**src/rtl/emg_adc_pkg.sv**
```systemverilog
// Shared types and default sizing for the EMG ADC serial capture block.
package emg_adc_pkg;

  localparam int DEF_NUM_CH     = 16;
  localparam int DEF_ADC_BITS   = 12;
  localparam int DEF_FIFO_DEPTH = 4;
  localparam int CH_W           = 4;

  typedef enum logic [1:0] {
    IDLE,
    WAIT,
    SHIFT,
    PUSH
  } emg_state_t;

  // Sample record at the default ADC width; the top packs {ch, data} the same way.
  typedef struct packed {
    logic [CH_W-1:0]         ch;
    logic [DEF_ADC_BITS-1:0] data;
  } emg_sample_t;

endpackage

```
**src/rtl/emg_cap_fifo.sv**
```systemverilog
// Small synchronous FIFO for captured samples; head is shown combinationally and reads as 0 when empty.
// DEPTH must be a power of two and at least 2 so the pointers wrap naturally.
module emg_cap_fifo #(
  parameter int WIDTH = 16,
  parameter int DEPTH = 4
) (
  input  logic             CLK_EMG,
  input  logic             RESET_N,
  input  logic             push,
  input  logic             pop,
  input  logic [WIDTH-1:0] wdata,
  output logic [WIDTH-1:0] rdata,
  output logic             full,
  output logic             empty
);

  localparam int AW = $clog2(DEPTH);

  logic [WIDTH-1:0] mem [DEPTH];
  logic [AW-1:0]    wr_ptr_q;
  logic [AW-1:0]    rd_ptr_q;
  logic [AW:0]      count_q;
  logic             wr_en;
  logic             rd_en;

  assign full  = (count_q == (AW+1)'(DEPTH));
  assign empty = (count_q == '0);
  assign rd_en = pop & ~empty;
  // A push into a full FIFO is only taken when the head leaves on the same edge.
  assign wr_en = push & (~full | rd_en);
  assign rdata = empty ? '0 : mem[rd_ptr_q];

  // NOTE: storage has no reset; the empty flag masks stale entries, so only pointers need it.
  always_ff @(posedge CLK_EMG) begin
    if (wr_en) mem[wr_ptr_q] <= wdata;
  end

  // NOTE: non-blocking assignments keep every register updating from pre-edge values.
  always_ff @(posedge CLK_EMG or negedge RESET_N) begin
    if (!RESET_N) begin
      wr_ptr_q <= '0;
      rd_ptr_q <= '0;
      count_q  <= '0;
    end else begin
      if (wr_en) wr_ptr_q <= wr_ptr_q + 1'b1;
      if (rd_en) rd_ptr_q <= rd_ptr_q + 1'b1;
      case ({wr_en, rd_en})
        2'b10:   count_q <= count_q + 1'b1;
        2'b01:   count_q <= count_q - 1'b1;
        default: count_q <= count_q;
      endcase
    end
  end

endmodule

```
**src/rtl/emg_adc_capture.sv**
```systemverilog
// Serial EMG ADC capture: START-triggered MSB-first shift-in, sample FIFO, sticky error flags.
// Optional build macro EMG_CAP_PARITY_EN adds an even-parity bit after the LSB.
module emg_adc_capture
  import emg_adc_pkg::*;
#(
  parameter int NUM_CH     = DEF_NUM_CH,
  parameter int ADC_BITS   = DEF_ADC_BITS,
  parameter int FIFO_DEPTH = DEF_FIFO_DEPTH
) (
  input  logic                CLK_EMG,
  input  logic                RESET_N,
  input  logic                EN_ADC_EMG,
  input  logic                START_EMG,
  input  logic [CH_W-1:0]     CH_SEL_EMG,
  input  logic                DOUT_EMG,
  output logic [ADC_BITS-1:0] SAMPLE_DATA,
  output logic [CH_W-1:0]     SAMPLE_CH,
  output logic                SAMPLE_VALID,
  input  logic                SAMPLE_READY,
  output logic                FRAME_DONE,
  output logic                OVF,
  output logic                SEQ_ERR,
  output logic                PAR_ERR,
  input  logic                ERR_CLR
);

`ifdef EMG_CAP_PARITY_EN
  localparam int SHIFT_LEN = ADC_BITS + 1;
`else
  localparam int SHIFT_LEN = ADC_BITS;
`endif
  localparam int CNT_W = $clog2(SHIFT_LEN + 1);
  localparam int ENT_W = CH_W + ADC_BITS;

  emg_state_t           state_q, state_d;
  logic [CH_W-1:0]      ch_q;
  logic [SHIFT_LEN-1:0] shreg_q;
  logic [CNT_W-1:0]     bit_cnt_q;
  logic                 start_cap, shift_en, push, seq_ev, ovf_ev, push_ok, pop;
  logic                 fifo_full, fifo_empty, frame_done_q, ovf_q, seq_err_q;
  logic [ADC_BITS-1:0]  cap_data;
  logic [ENT_W-1:0]     fifo_rdata;
`ifdef EMG_CAP_PARITY_EN
  logic                 par_ev, par_err_q;
`endif

  // NOTE: every always_comb output is defaulted first so no path can infer a latch.
  always_comb begin
    state_d   = state_q;
    start_cap = 1'b0;
    shift_en  = 1'b0;
    push      = 1'b0;
    seq_ev    = 1'b0;
`ifdef EMG_CAP_PARITY_EN
    par_ev    = 1'b0;
`endif
    case (state_q)
      IDLE: begin
        if (START_EMG && EN_ADC_EMG) begin
          start_cap = 1'b1;
          state_d   = WAIT;
        end
      end
      WAIT: state_d = EN_ADC_EMG ? SHIFT : IDLE;
      SHIFT: begin
        if (!EN_ADC_EMG) begin
          state_d = IDLE;
        end else begin
          shift_en = 1'b1;
          if (bit_cnt_q == CNT_W'(SHIFT_LEN - 1)) state_d = PUSH;
        end
      end
      PUSH: begin
        state_d = IDLE;
`ifdef EMG_CAP_PARITY_EN
        // Data plus parity bit must hold an even number of ones.
        if (^shreg_q) par_ev = 1'b1;
        else          push   = 1'b1;
`else
        push = 1'b1;
`endif
      end
      default: state_d = IDLE;
    endcase
    if ((state_q == WAIT || state_q == SHIFT) && !EN_ADC_EMG) seq_ev = 1'b1;
    if (state_q != IDLE && START_EMG && EN_ADC_EMG)           seq_ev = 1'b1;
  end

  assign cap_data = shreg_q[SHIFT_LEN-1 -: ADC_BITS];
  assign pop      = SAMPLE_READY & ~fifo_empty;
  assign push_ok  = push & (~fifo_full | pop);
  assign ovf_ev   = push & fifo_full & ~pop;

  always_ff @(posedge CLK_EMG or negedge RESET_N) begin
    if (!RESET_N) begin
      state_q      <= IDLE;
      ch_q         <= '0;
      shreg_q      <= '0;
      bit_cnt_q    <= '0;
      frame_done_q <= 1'b0;
      ovf_q        <= 1'b0;
      seq_err_q    <= 1'b0;
    end else begin
      state_q <= state_d;
      if (start_cap) begin
        ch_q      <= CH_SEL_EMG;
        bit_cnt_q <= '0;
      end else if (shift_en) begin
        bit_cnt_q <= bit_cnt_q + 1'b1;
      end
      if (shift_en) shreg_q <= {shreg_q[SHIFT_LEN-2:0], DOUT_EMG};
      frame_done_q <= push_ok && (ch_q == CH_W'(NUM_CH - 1));
      // A new event on the clearing edge wins, so no error is silently lost.
      ovf_q     <= (ovf_q & ~ERR_CLR) | ovf_ev;
      seq_err_q <= (seq_err_q & ~ERR_CLR) | seq_ev;
    end
  end

`ifdef EMG_CAP_PARITY_EN
  always_ff @(posedge CLK_EMG or negedge RESET_N) begin
    if (!RESET_N) par_err_q <= 1'b0;
    else          par_err_q <= (par_err_q & ~ERR_CLR) | par_ev;
  end
  assign PAR_ERR = par_err_q;
`else
  assign PAR_ERR = 1'b0;
`endif

  emg_cap_fifo #(
    .WIDTH(ENT_W),
    .DEPTH(FIFO_DEPTH)
  ) u_fifo (
    .CLK_EMG(CLK_EMG),
    .RESET_N(RESET_N),
    .push   (push),
    .pop    (pop),
    .wdata  ({ch_q, cap_data}),
    .rdata  (fifo_rdata),
    .full   (fifo_full),
    .empty  (fifo_empty)
  );

  assign {SAMPLE_CH, SAMPLE_DATA} = fifo_rdata;
  assign SAMPLE_VALID = ~fifo_empty;
  assign FRAME_DONE   = frame_done_q;
  assign OVF          = ovf_q;
  assign SEQ_ERR      = seq_err_q;

endmodule

```
**config.mk**
```make
export PLATFORM = ihp-sg13g2
export DESIGN_NAME = emg_adc_capture
export DESIGN_NICKNAME = d
export VERILOG_FILES = /design/src/rtl/emg_adc_pkg.sv /design/src/rtl/emg_cap_fifo.sv /design/src/rtl/emg_adc_capture.sv
export SDC_FILE = /design/constraint.sdc
export NUM_CORES = 1
export LEC_CHECK = 0
export ABC_CLOCK_PERIOD_IN_PS = 1800
export BUFFER_PORTS_ARGS = -buffer_cell sg13g2_buf_2
export CORE_UTILIZATION = 50
export CTS_BUF_LIST = sg13g2_buf_2 sg13g2_buf_4 sg13g2_buf_8
export DETAILED_ROUTE_END_ITERATION = 6
export MAX_ROUTING_LAYER = Metal4
export PLACE_DENSITY = 0.67
export SETUP_SLACK_MARGIN = 0.2
export SYNTH_ARGS = -nofsm -noshare
export SYNTH_HDL_FRONTEND = slang
export SYNTH_SLANG_ARGS = --single-unit
export TNS_END_PERCENT = 30
```
**constraint.sdc**
```tcl
create_clock -name CLK_EMG -period 1.8 [get_ports CLK_EMG]
set_clock_uncertainty 0.2 [all_clocks]
set_input_delay 0.45 -clock CLK_EMG [delete_from_list [all_inputs] [get_ports CLK_EMG]]
set_output_delay 0.45 -clock CLK_EMG [all_outputs]
set_load 0.02 [all_outputs]
```
* Word-level counts from Yosys, hierarchy flattened
Memory sizes are Yosys's and may differ from the RTL's.
Index checks and enable logic that the tools add are counted.
** Storage, ports and cells
- Register bits :: 32
- Bits in writable memories :: 64
- Input port bits :: 11
- Word-level logic and storage cells :: 73
- Memories kept :: 1
** Cells by class
- $add $sub $neg :: 5
- Equal/unequal tests :: 10
- Muxes and demuxes :: 18
- Bitwise operators :: 16
- Reductions and logical operators :: 13
** Memories
- u_fifo.mem :: depth 4, bits a word 16, rd ports 1, clocked after Yosys merged registers in 0, write ports 1, line emg_cap_fifo.sv:19 : logic [WIDTH-1:0] mem [DEPTH];
** Operators by type and width (number)
- 2-to-1 mux 16 bit :: 1
- 2-to-1 mux 1 bit :: 9
- bitwise AND 1 bit :: 8
- == test 4 bit (second input constant) :: 2
- 2-to-1 mux 2 bit :: 4
- 2-to-1 mux 4 bit :: 2
- one-hot mux 2 bit (4 select lines) :: 1
- == test 2 bit (second input constant) :: 3
- one-hot mux 3 bit (2 select lines) :: 1
- nonzero test 2 bit :: 3
- logical AND 1 bit :: 5
- adder 2 x 1 -> 2 bit (second input constant) :: 2
- adder 4 x 1 -> 4 bit (second input constant) :: 1
- == test 2 x 1 -> 1 bit (second input constant) :: 2
- NOT 1 bit :: 4
- bitwise OR 1 bit :: 4
- adder 3 x 1 -> 3 bit (second input constant) :: 1
- == test 3 bit (second input constant) :: 1
- logical NOT 3 bit :: 1
- != test 3 bit (second input constant) :: 1
- subtractor 3 x 1 -> 3 bit (second input constant) :: 1
- logical NOT 2 bit :: 1
- != test 2 bit (second input constant) :: 1
- AND reduction 2 bit :: 1
- other kinds (2) :: 2

* Logic depth before layout (Yosys ltp)
Gate-level depths: netlist of the first run.
- Depth in word-level cells :: 8
- Gate-level depth with buffers :: 7
- Mapped depth without buffers :: 4

* Hierarchy
Synthesis of the first run repeated with hierarchy kept, for this count alone.
** Unflattened totals
- Cells, all modules :: 310
- Area, all modules :: 8162.9 µm²
** By module, submodules not included
- emg_cap_fifo :: times used 1, cells each 224, area an instance 6203.4 µm²
- emg_adc_capture :: times used 1, cells each 86, area an instance 1959.6 µm²

* Least setup slack after synthesis of the first run
OpenSTA, ideal clock, no wires.
- Path kind :: flip-flop to output port
- Start :: reg u_fifo.rd_ptr_q[0]
- End :: out SAMPLE_DATA[0]
- Data arrival time :: 905 ps
- Setup slack :: 245 ps
- Cell stages (with the launch flop) :: 5
- Buffers on the path :: 2
- Cells stage by stage :: dfrbpq_1 -> buf_4 -> buf_2 -> mux4_1 -> nor2b_1
** On the way
- Word-level cells in the longest chain between the ends :: 2
** RTL lines
- from (decl) :: line emg_cap_fifo.sv:21 : logic [AW-1:0] rd_ptr_q;
- from (signal assigned) :: line emg_cap_fifo.sv:46 : if (rd_en) rd_ptr_q <= rd_ptr_q + 1'b1;
- memory read (4 x 16 bit)
- 2-to-1 mux 16 bit :: line emg_cap_fifo.sv:31 : assign rdata = empty ? '0 : mem[rd_ptr_q];
- to (decl) :: line emg_adc_capture.sv:16 : output logic [ADC_BITS-1:0] SAMPLE_DATA,
No other way between the ends.

* Final worst setup path of the first run
- Start :: reg u_fifo.rd_ptr_q[0]
- End :: out SAMPLE_DATA[2]
Same word-level chain as after synthesis.

==> flow_metrics.tcl, run 1 <==
set metrics [dict create \
    status "finished with violations" \
    failed_checks "fanout limit" \
    antenna_cells 0 \
    fillCellCount 719 \
    nets 435 \
    numCtsBuffers 17 \
    die_area_um2 25800 \
    maxSlewHeadroom_pct 88.89 \
    power_density_nw_per_um2 602.1 \
    gr-total-overflow 0 \
    dr_wl_metal4_um 155 \
    cp-end-kind "primary output" \
    drv_cap 0 \
    grt_util_all_layers_pct 8.651 \
    fin_crit_sh_pct 97.19 \
    synthFlopType "dfrbpq_1" \
    metal3_length_mm 5.240 \
    io_buffers 30 \
    max_freq_mhz 571.6 \
    totalWireLength_mm 11.12 \
    layout_min_cycle_time_ns 1.750 \
    drive_gt1_share_pct 20.38 \
    place_ws_ns 0.1390 \
    postSynthAreaPerCell_um2 26.56 \
    dpl.cell_count 398 \
    finalHoldViolations 0 \
    synth_cell_type_count 28 \
    dp_hpwl_mm 8.096 \
    fanout_violations 1 \
    pin_count 32 \
    insertion_delay_ns 0.33 \
    drt_pass1_iterations 4 \
    die_w_um 160.6 \
    antenna_found_initial 0 \
    final_max_slew_viol_count 0 \
    fin_ws_ns 0.05050 \
    seq_area_um2 4714 \
    synthCells 297 \
    initial_core_util_pct 52.06 \
    fin_util_pct 61.45 \
    areaGrowthSynthToFinish_pct 18.03 \
    required_ns 1.15 \
    worstSetupPathType "reg -> out" \
    peakVddDrop_v 0.009043 \
    hp-class "in -> reg" \
    drtIter0Drc 87 \
    synth_warnings 1 \
    synth-seq-cells 96 \
    grt_pass1_wl_mm 18.06 \
    core_area_um2 15150 \
    worstPathMaxFanout 6 \
    vias 2383 \
    start_kind "flip-flop" \
    ant_nets 0 \
    syn-cell-area_um2 7889 \
    clockBufferDepth 2 \
    route.detailed.drc 0 \
    rsz0062_at_grt "true" \
    place_congestion 0.5908 \
    cts_hold_buf 0 \
    wl_metal2_mm 5.725 \
    leakage_nw 429.2 \
    tightest_slew_ns 0.2786 \
    cts.sinks 96 \
    power_mw 5.606 \
    cts_tree "built" \
    stdcell_count 422 \
    cts.htree.levels 4 \
    fp.dieH_um 160.6 \
    routedWlPerCell_um 26.35 \
    rows 32 \
    yosysSeqAreaShare_pct 59.61 \
    cp.arrival_ns 1.10 \
    nWellTaps 0 \
    grt_pass1_vias 2689 \
    setup_viol 0 \
    clockRootBuffer "buf_4" \
    viasPerCell 5.647 \
    multi_input_area_um2 2894 \
    clk_pin_slew_ns 0.04 \
    grt_max_degree 17 \
    finalSetupTns_ns 0 \
]
## cell families after synthesis
family	after synthesis	share of synthesized area, %
muxes	97	26.36
DFF	96	59.61
and+or+nand+nor	56	6.762
buffers and inverters	25	3.841
xor gates and xnor gates	11	2.024
AOI/OAI and AO/OA	10	1.219
other	2	0.1840
## layout make-up
| cell class | instances | area share (%) |
|---|---|---|
| Tie cell | 65 | 5.066 |
| Multi-Input combinational cell | 174 | 31.08 |
| Clock buffer | 17 | 4.209 |
| Inverter | 6 | 0.4092 |
| Timing Repair Buffer | 64 | 8.613 |
| Sequential cell | 96 | 50.62 |
## state kept, by name (all words and copies together) (netlist names)
register         cells
FRAME_DONE           1
u_fifo.rd_ptr_q      2
ch_q                 4
cap_data            12
SEQ_ERR              1
u_fifo.count_q       3
state_q              2
u_fifo.wr_ptr_q      2
u_fifo.mem          64
OVF                  1
bit_cnt_q            4
## cell usage in the layout, fill, tap and decap left out, types with 4 or more instances in the layout
cell / instances
o21ai_1: 6
tiehi: 64
inv_1: 5
mux2_1: 81
buf_2: 31
buf_4: 6
nor2b_2: 7
dfrbpq_2: 6
nand3b_1: 4
xnor2_1: 9
buf_8: 31
dfrbpq_1: 90
nor2_1: 10
nor2b_1: 11
mux4_1: 16
buf_1: 13
nor3_1: 4
## per-stage QoR
| step | hold WS (ns) | cell area (um^2) |
|---|---|---|
| after floorplan | 0.08681 | 8346 |
| after global placement | 0.07873 | 8602 |
| after detailed placement | 0.08741 | 8602 |
| after CTS | 0.04556 | 9125 |
| after global routing | 0.03840 | 9312 |
| final | 0.06262 | 9312 |
## what timing repair did
action / in CTS / in global routing
pin swaps: 1 / 4
resized for setup: 14 / 25
setup endpoints to repair: 17 / 33
setup buffers: 5 / 2
## path summary, 6_finish.rpt
path | startpoint | end | slack [ns] | cells after the start
setup / recovery | u_fifo.rd_ptr_q[0]$_DFFE_PN0P_ | SAMPLE_DATA[2] | 0.05 | 4
hold / removal | ERR_CLR | OVF$_DFF_PN0_ | 0.06 | 2
setup reg to reg | u_fifo.count_q[2]$_DFFE_PN0P_ | u_fifo.mem[2][8]$_DFFE_PP_ | 0.33 | 6
hold reg to reg | OVF$_DFF_PN0_ | OVF$_DFF_PN0_ | 0.09 | 2
max in group asynchronous | RESET_N | cap_data[7]$_DFFE_PN0P_ | 0.94 | 2
min in group asynchronous | RESET_N | SEQ_ERR$_DFF_PN0_ | 0.14 | 1
## critical path: stages, from the launching register on
cell	delay (ns)
dfrbpq_2	0.23
buf_8	0.12
mux4_1	0.24
nor2b_2	0.10
buf_8	0.08
## cells in the mapped netlist (all sizes together) (2+ instances only)
| cell type | number | share of area, % |
|---|---|---|
| nand2 | 5 | 0.55 |
| a21oi | 4 | 0.53 |
| dfrbpq | 96 | 60 |
| xnor2 | 9 | 1.7 |
| mux4 | 16 | 7.7 |
| nand3 | 2 | 0.23 |
| xor2 | 2 | 0.37 |
| nand4 | 3 | 0.41 |
| nor2b | 18 | 2.1 |
| and3 | 2 | 0.32 |
| nor3 | 5 | 0.67 |
| o21ai | 6 | 0.69 |
| nor2 | 10 | 0.92 |
| nand2b | 2 | 0.23 |
| and4 | 2 | 0.37 |
| buf | 19 | 3.4 |
| and2 | 3 | 0.34 |
| nand3b | 4 | 0.64 |
| mux2 | 81 | 19 |
| inv | 6 | 0.41 |
## where the power goes
group	internal, mW	total [mW]	switching, mW
Combinational	0.688	0.947	0.259
Clock	0.670	1.16	0.490
Sequential	3.32	3.50	0.178
## per-layer routing
metal	share of wire, %	vias to the layer above	GRT usage, %
Metal4	1.4	0	0.08761
Metal1	-	1340	-
Metal3	47	17	10.55
Metal2	51	1026	14.74
Metal5	0	-	-
Note: power is estimated with default switching activity, not from simulation.
==> inputs of run 2 (changes only) <==
CELL_PAD_IN_SITES_DETAIL_PLACEMENT = 1   (was not set)
CELL_PAD_IN_SITES_GLOBAL_PLACEMENT = 2   (was not set)
CORE_MARGIN = 30   (was not set)
CORE_UTILIZATION = 46   (was 50)
PLACE_DENSITY = 0.79   (was 0.67)
==> run 2 against run 1 <==
Largest cell class unchanged. The run still ends with fanout limit unresolved. Final cell count is 1.7% lower. First-iteration DRC count fell by 25%. Utilization down 5.6 points.
==> flow_metrics.tcl, run 2 (synthesized netlist as in run 1, its figures left out) <==
set metrics [dict create \
    gr-total-overflow 0 \
    routedWlPerCell_um 29.87 \
    drv_cap 0 \
    io_buffers 30 \
    drtIter0Drc 65 \
    final_cell_mix "dfrbpq_1 (93), mux2_1 (81), tiehi (64)" \
    failed_checks "fanout limit" \
    cts.sinks 96 \
    r2r-start "state_q[0]$_DFFE_PN0P_" \
    die_area_um2 36470 \
    setup_viol 0 \
    drive_gt1_share_pct 19.52 \
    rrSetupSlack_ns 0.31 \
    fp.dieH_um 191.0 \
    antenna_cells 0 \
    maxSlewHeadroom_pct 89.41 \
    final_max_slew_viol_count 0 \
    die_w_um 191.0 \
    hold_path_depth 2 \
    power_mw 5.649 \
    final_common_cell "dfrbpq_1" \
    crit_slowest_cell "dfrbpq_2" \
    crit_chain "buf_16 -> mux4_1 -> nor2b_2 -> buf_8" \
    peakVddDrop_v 0.004380 \
    cts_tree "built" \
    insertion_delay_ns 0.34 \
    rsz0062_at_grt "true" \
    route.detailed.drc 0 \
    grt_max_degree 17 \
    pin_count 32 \
    hp-class "in -> reg" \
    fillCellCount 970 \
    antenna_found_initial 0 \
    largest_reg_flops 64 \
    multi_input_area_um2 2901 \
    layout_min_cycle_time_ns 1.759 \
    status "finished with violations" \
    critPathMaxStageDelay_ns 0.24 \
    tightest_slew_ns 0.2655 \
    cp-end-kind "primary output" \
    required_ns 1.15 \
    fin_crit_sh_pct 97.71 \
    start_kind "flip-flop" \
    clockBufferDepth 2 \
    r2r-end "u_fifo.mem[3][8]$_DFFE_PP_" \
    grt_pass1_vias 2814 \
    clockRootBuffer "buf_4" \
    seq_area_um2 4708 \
    numCtsBuffers 17 \
    place_congestion 0.5989 \
    grt_util_all_layers_pct 6.737 \
    ant_nets 0 \
    hold_end "SEQ_ERR$_DFF_PN0_" \
    vias 2434 \
    cts.htree.levels 4 \
    drt_pass1_iterations 4 \
    nWellTaps 0 \
    grt_pass1_wl_mm 19.76 \
    worstSetupPathType "reg -> out" \
    areaGrowthSynthToFinish_pct 18.77 \
    hold_ws_ns 0.06261 \
    power_density_nw_per_um2 602.9 \
    initial_core_util_pct 47.02 \
    totalWireLength_mm 12.40 \
    worstPathMaxFanout 8 \
    clk_pin_slew_ns 0.04 \
    cp.arrival_ns 1.11 \
    max_freq_mhz 568.6 \
    dp_hpwl_mm 9.138 \
    viasPerCell 5.865 \
    finalHoldViolations 0 \
    reg2reg_depth 5 \
    regMostFlops "u_fifo.mem" \
    fanout_violations 1 \
    nets 428 \
    core_area_um2 16780 \
    rows 34 \
    leakage_nw 496.9 \
    holdCritStartpoint "ERR_CLR" \
]
-- run 2: changes by cell type in the layout (fill, tap and decap cells not counted), moves of 2 or more --
| cell | change |
|---|---|
| buf_16 | +3 |
| buf_4 | -3 |
| dfrbpq_2 | -3 |
| nor2b_2 | +2 |
| dfrbpq_1 | +3 |
| buf_1 | -3 |
| nor2b_1 | -2 |
| buf_2 | -5 |
-- run 2: power by group --
part | total [mW] | switching [mW] | internal (mW)
sequential | 3.51 | 0.192 | 3.32
clock | 1.17 | 0.496 | 0.670
combinational | 0.973 | 0.263 | 0.711
-- run 2: worst max path at each step --
stage / cells past startpoint / endpoint / from
5_1_grt: 4 / SAMPLE_DATA[3] / u_fifo.rd_ptr_q[0]$_DFFE_PN0P_
6_report: 4 / SAMPLE_DATA[3] / u_fifo.rd_ptr_q[0]$_DFFE_PN0P_
4_1_cts: 4 / SAMPLE_DATA[1] / u_fifo.rd_ptr_q[0]$_DFFE_PN0P_
3_5_place_dp: 6 / u_fifo.mem[3][8]$_DFFE_PP_ / SAMPLE_READY
3_3_place_gp: 6 / u_fifo.mem[3][9]$_DFFE_PP_ / SAMPLE_READY
2_1_floorplan: 4 / SAMPLE_DATA[0] / u_fifo.rd_ptr_q[0]$_DFFE_PN0P_
-- run 2: per-stage QoR --
| step | setup slack, ns | area (um^2) | TNS [ns] | utilization [%] | std cells |
|---|---|---|---|---|---|
| finish | 0.04127 | 9370 | 0 | 55.84 | 415 |
| global route | -0.01098 | 9370 | -0.01119 | 55.84 | 415 |
| CTS | 0.02218 | 9179 | 0 | 54.70 | 415 |
| detailed placement | 0.1001 | 8638 | 0 | 51.48 | 396 |
| global placement | 0.1357 | 8638 | 0 | 51.48 | 396 |
| floorplan | 0.2454 | 8346 | 0 | - | 360 |
-- run 2: repair_timing --
item / CTS / global route
resized for setup: 13 / 21
hold buffers: 0 / 0
pin swaps: 1 / 1
setup buffers: 2 / 0
setup endpoints to repair: 17 / 20
-- run 2: final cells by class --
class	count	area share [%]
sequential	96	50.25
tie	65	5.035
multi-input combinational	174	30.96
timing repair buffer	57	9.082
inverter	6	0.4841
clock buffer	17	4.183
-- run 2: critical path: cells and delay by family (launching register included) --
family,cells,cell delay (ns)
multiplexers,1,0.24
AND/OR/NAND/NOR,1,0.10
buffers and inverters,2,0.19
flip-flops,1,0.24
-- run 2: metal layers --
layer,global-route usage (%),up-vias,routed length (um)
Metal5,-,-,0
Metal4,0.08555,0,96
Metal3,8.100,11,5747
Metal2,11.64,1102,6553
Metal1,-,1321,-
==> inputs of run 3 (changes only) <==
ABC_CLOCK_PERIOD_IN_PS = 1550   (was 1800)
CORE_UTILIZATION = 42   (was 46)
PLACE_DENSITY = 0.75   (was 0.79)
SLEW_MARGIN = 40   (was not set)
clock period = 1.55 ns   (was 1.8 ns; I/O delays follow)
==> run 3 against run 2 <==
Critical endpoint is now SAMPLE_DATA[1]. Flip-flop and latch count unchanged. Die area up 6.5%. The run ends with fanout limit, setup timing unresolved. Largest power group unchanged. Register-to-register slack lost 0.03 ns. Highest routed layer unchanged. Design area is 0.29% lower.
==> flow_metrics.tcl, run 3 (synthesized netlist as in run 1, its figures left out) <==
set metrics [dict create \
    hold_ws_ns 0.03840 \
    fin_crit_sh_pct 108.7 \
    cp-end-kind "primary output" \
    io_buffers 30 \
    rows 36 \
    dr_wl_metal4_um 27 \
    core_area_um2 18620 \
    fin_ws_ns -0.1343 \
    worstPathMaxFanout 3 \
    clockRootBuffer "buf_4" \
    drv_cap 0 \
    clk_pin_slew_ns 0.04 \
    wl_metal2_mm 7.100 \
    regMostFlops "u_fifo.mem" \
    cts.htree.levels 4 \
    insertion_delay_ns 0.34 \
    drt_pass1_iterations 4 \
    largest_reg_flops 64 \
    max_freq_mhz 593.7 \
    drive_gt1_share_pct 21.23 \
    fanout_violations 1 \
    totalWireLength_mm 12.54 \
    dp_hpwl_mm 9.315 \
    routedWlPerCell_um 29.58 \
    busiest_layer "Metal2" \
    numCtsBuffers 17 \
    failed_checks "fanout limit, setup timing" \
    antenna_cells 0 \
    rsz0062_at_grt "true" \
    tightest_slew_ns 0.2282 \
    grt_util_all_layers_pct 6.302 \
    hp-class "in -> reg" \
    maxSlewHeadroom_pct 90.90 \
    power_density_nw_per_um2 707.1 \
    final_cell_mix "dfrbpq_1 (91), mux2_1 (81), tiehi (64)" \
    layout_min_cycle_time_ns 1.684 \
    die_w_um 197.1 \
    fp.dieH_um 197.1 \
    ant_nets 0 \
    peakVddDrop_v 0.006237 \
    nets 437 \
    grt_pass1_wl_mm 19.66 \
    viasPerCell 5.769 \
    leakage_nw 608.5 \
    grt_max_degree 17 \
    use_metal3_pct 7.061 \
    drtIter0Drc 76 \
    status "finished with violations" \
    vias 2446 \
    route.detailed.drc 0 \
    final_common_cell "dfrbpq_1" \
    fillCellCount 1130 \
    initial_core_util_pct 42.38 \
    pin_count 32 \
    antenna_found_initial 0 \
    nWellTaps 0 \
    finalSetupTns_ns -1.865 \
    areaGrowthSynthToFinish_pct 18.42 \
    cts.sinks 96 \
    die_area_um2 38830 \
    final_max_slew_viol_count 0 \
    place_congestion 0.6057 \
    finalHoldViolations 0 \
    start_kind "flip-flop" \
    clockBufferDepth 2 \
    cp.arrival_ns 1.10 \
    required_ns 0.96 \
    metal3_length_mm 5.415 \
    setup_viol 17 \
    gr-total-overflow 0 \
    worstSetupPathType "reg -> out" \
    grt_pass1_vias 2802 \
    grtUsagemetal4_pct 0 \
    cts_tree "built" \
    metal2_usage_pct 11.63 \
]
[run 3: cell count changes in the layout (fill, tap and decap cells not counted), sizes merged]
cell	before	now
buf	74	81
dlygate4sd3	0	2
[run 3: worst max-delay path, cell delays in order (launching register included)]
cell      delay, ns
dfrbpq_2       0.21
buf_2          0.09
buf_8          0.07
mux4_1         0.21
nor2b_2        0.09
buf_8          0.08
[run 3: report_power, final]
group	internal, mW	switching (mW)
clock	0.779	0.580
sequential	3.85	0.226
combinational	0.846	0.319
total	5.48	1.13
[run 3: what timing repair did]
item | CTS | global route
resized for setup | 16 | 4
endpoints found under the hold margin | 2 | 1
hold buffers | 1 | 1
setup buffers | 4 | 1
endpoints found under the setup margin | 18 | 43
[run 3: area by class of cell]
class                   count  area, um^2  area share (%)
tie cells                  65       471.7           5.050
repair buffers             66       818.3           8.759
flip-flops and latches     96        4712           50.44
multi-input cells         174        2916           31.21
clock buffers              17       391.9           4.195
inverters                   6       32.66          0.3496
[run 3: path summary, 6_finish.rpt]
check | startpoint | to | depth (start not counted) | slack [ns]
max in group asynchronous | RESET_N | u_fifo.count_q[1]$_DFFE_PN0P_ | 2 | 0.75
setup reg to reg | u_fifo.count_q[2]$_DFFE_PN0P_ | u_fifo.mem[3][14]$_DFFE_PP_ | 5 | 0.28
min in group asynchronous | RESET_N | ch_q[2]$_DFFE_PN0P_ | 1 | 0.11
hold / removal | CH_SEL_EMG[0] | ch_q[0]$_DFFE_PN0P_ | 2 | 0.04
setup / recovery | u_fifo.rd_ptr_q[0]$_DFFE_PN0P_ | SAMPLE_DATA[1] | 5 | -0.13
hold reg to reg | OVF$_DFF_PN0_ | OVF$_DFF_PN0_ | 2 | 0.09
[run 3: per-layer routing]
layer / share of wire, % / vias to the layer above
Metal1: - / 1345
Metal2: 57 / 1095
Metal3: 43 / 6
Metal4: 0.22 / 0
Metal5: 0 / -
[run 3: through the flow]
step	util (%)	instances	power [mW]	setup WS, ns	instance area (um^2)
after detailed placement	47.01	400	5.211	0.09872	8751
after global routing	50.19	424	6.850	-0.2202	9342
after global placement	47.01	400	5.194	0.1060	8751
final	50.19	424	6.606	-0.1343	9342
after floorplan	-	360	4.934	0.1656	8486
after CTS	50.01	422	6.655	-0.1696	9310
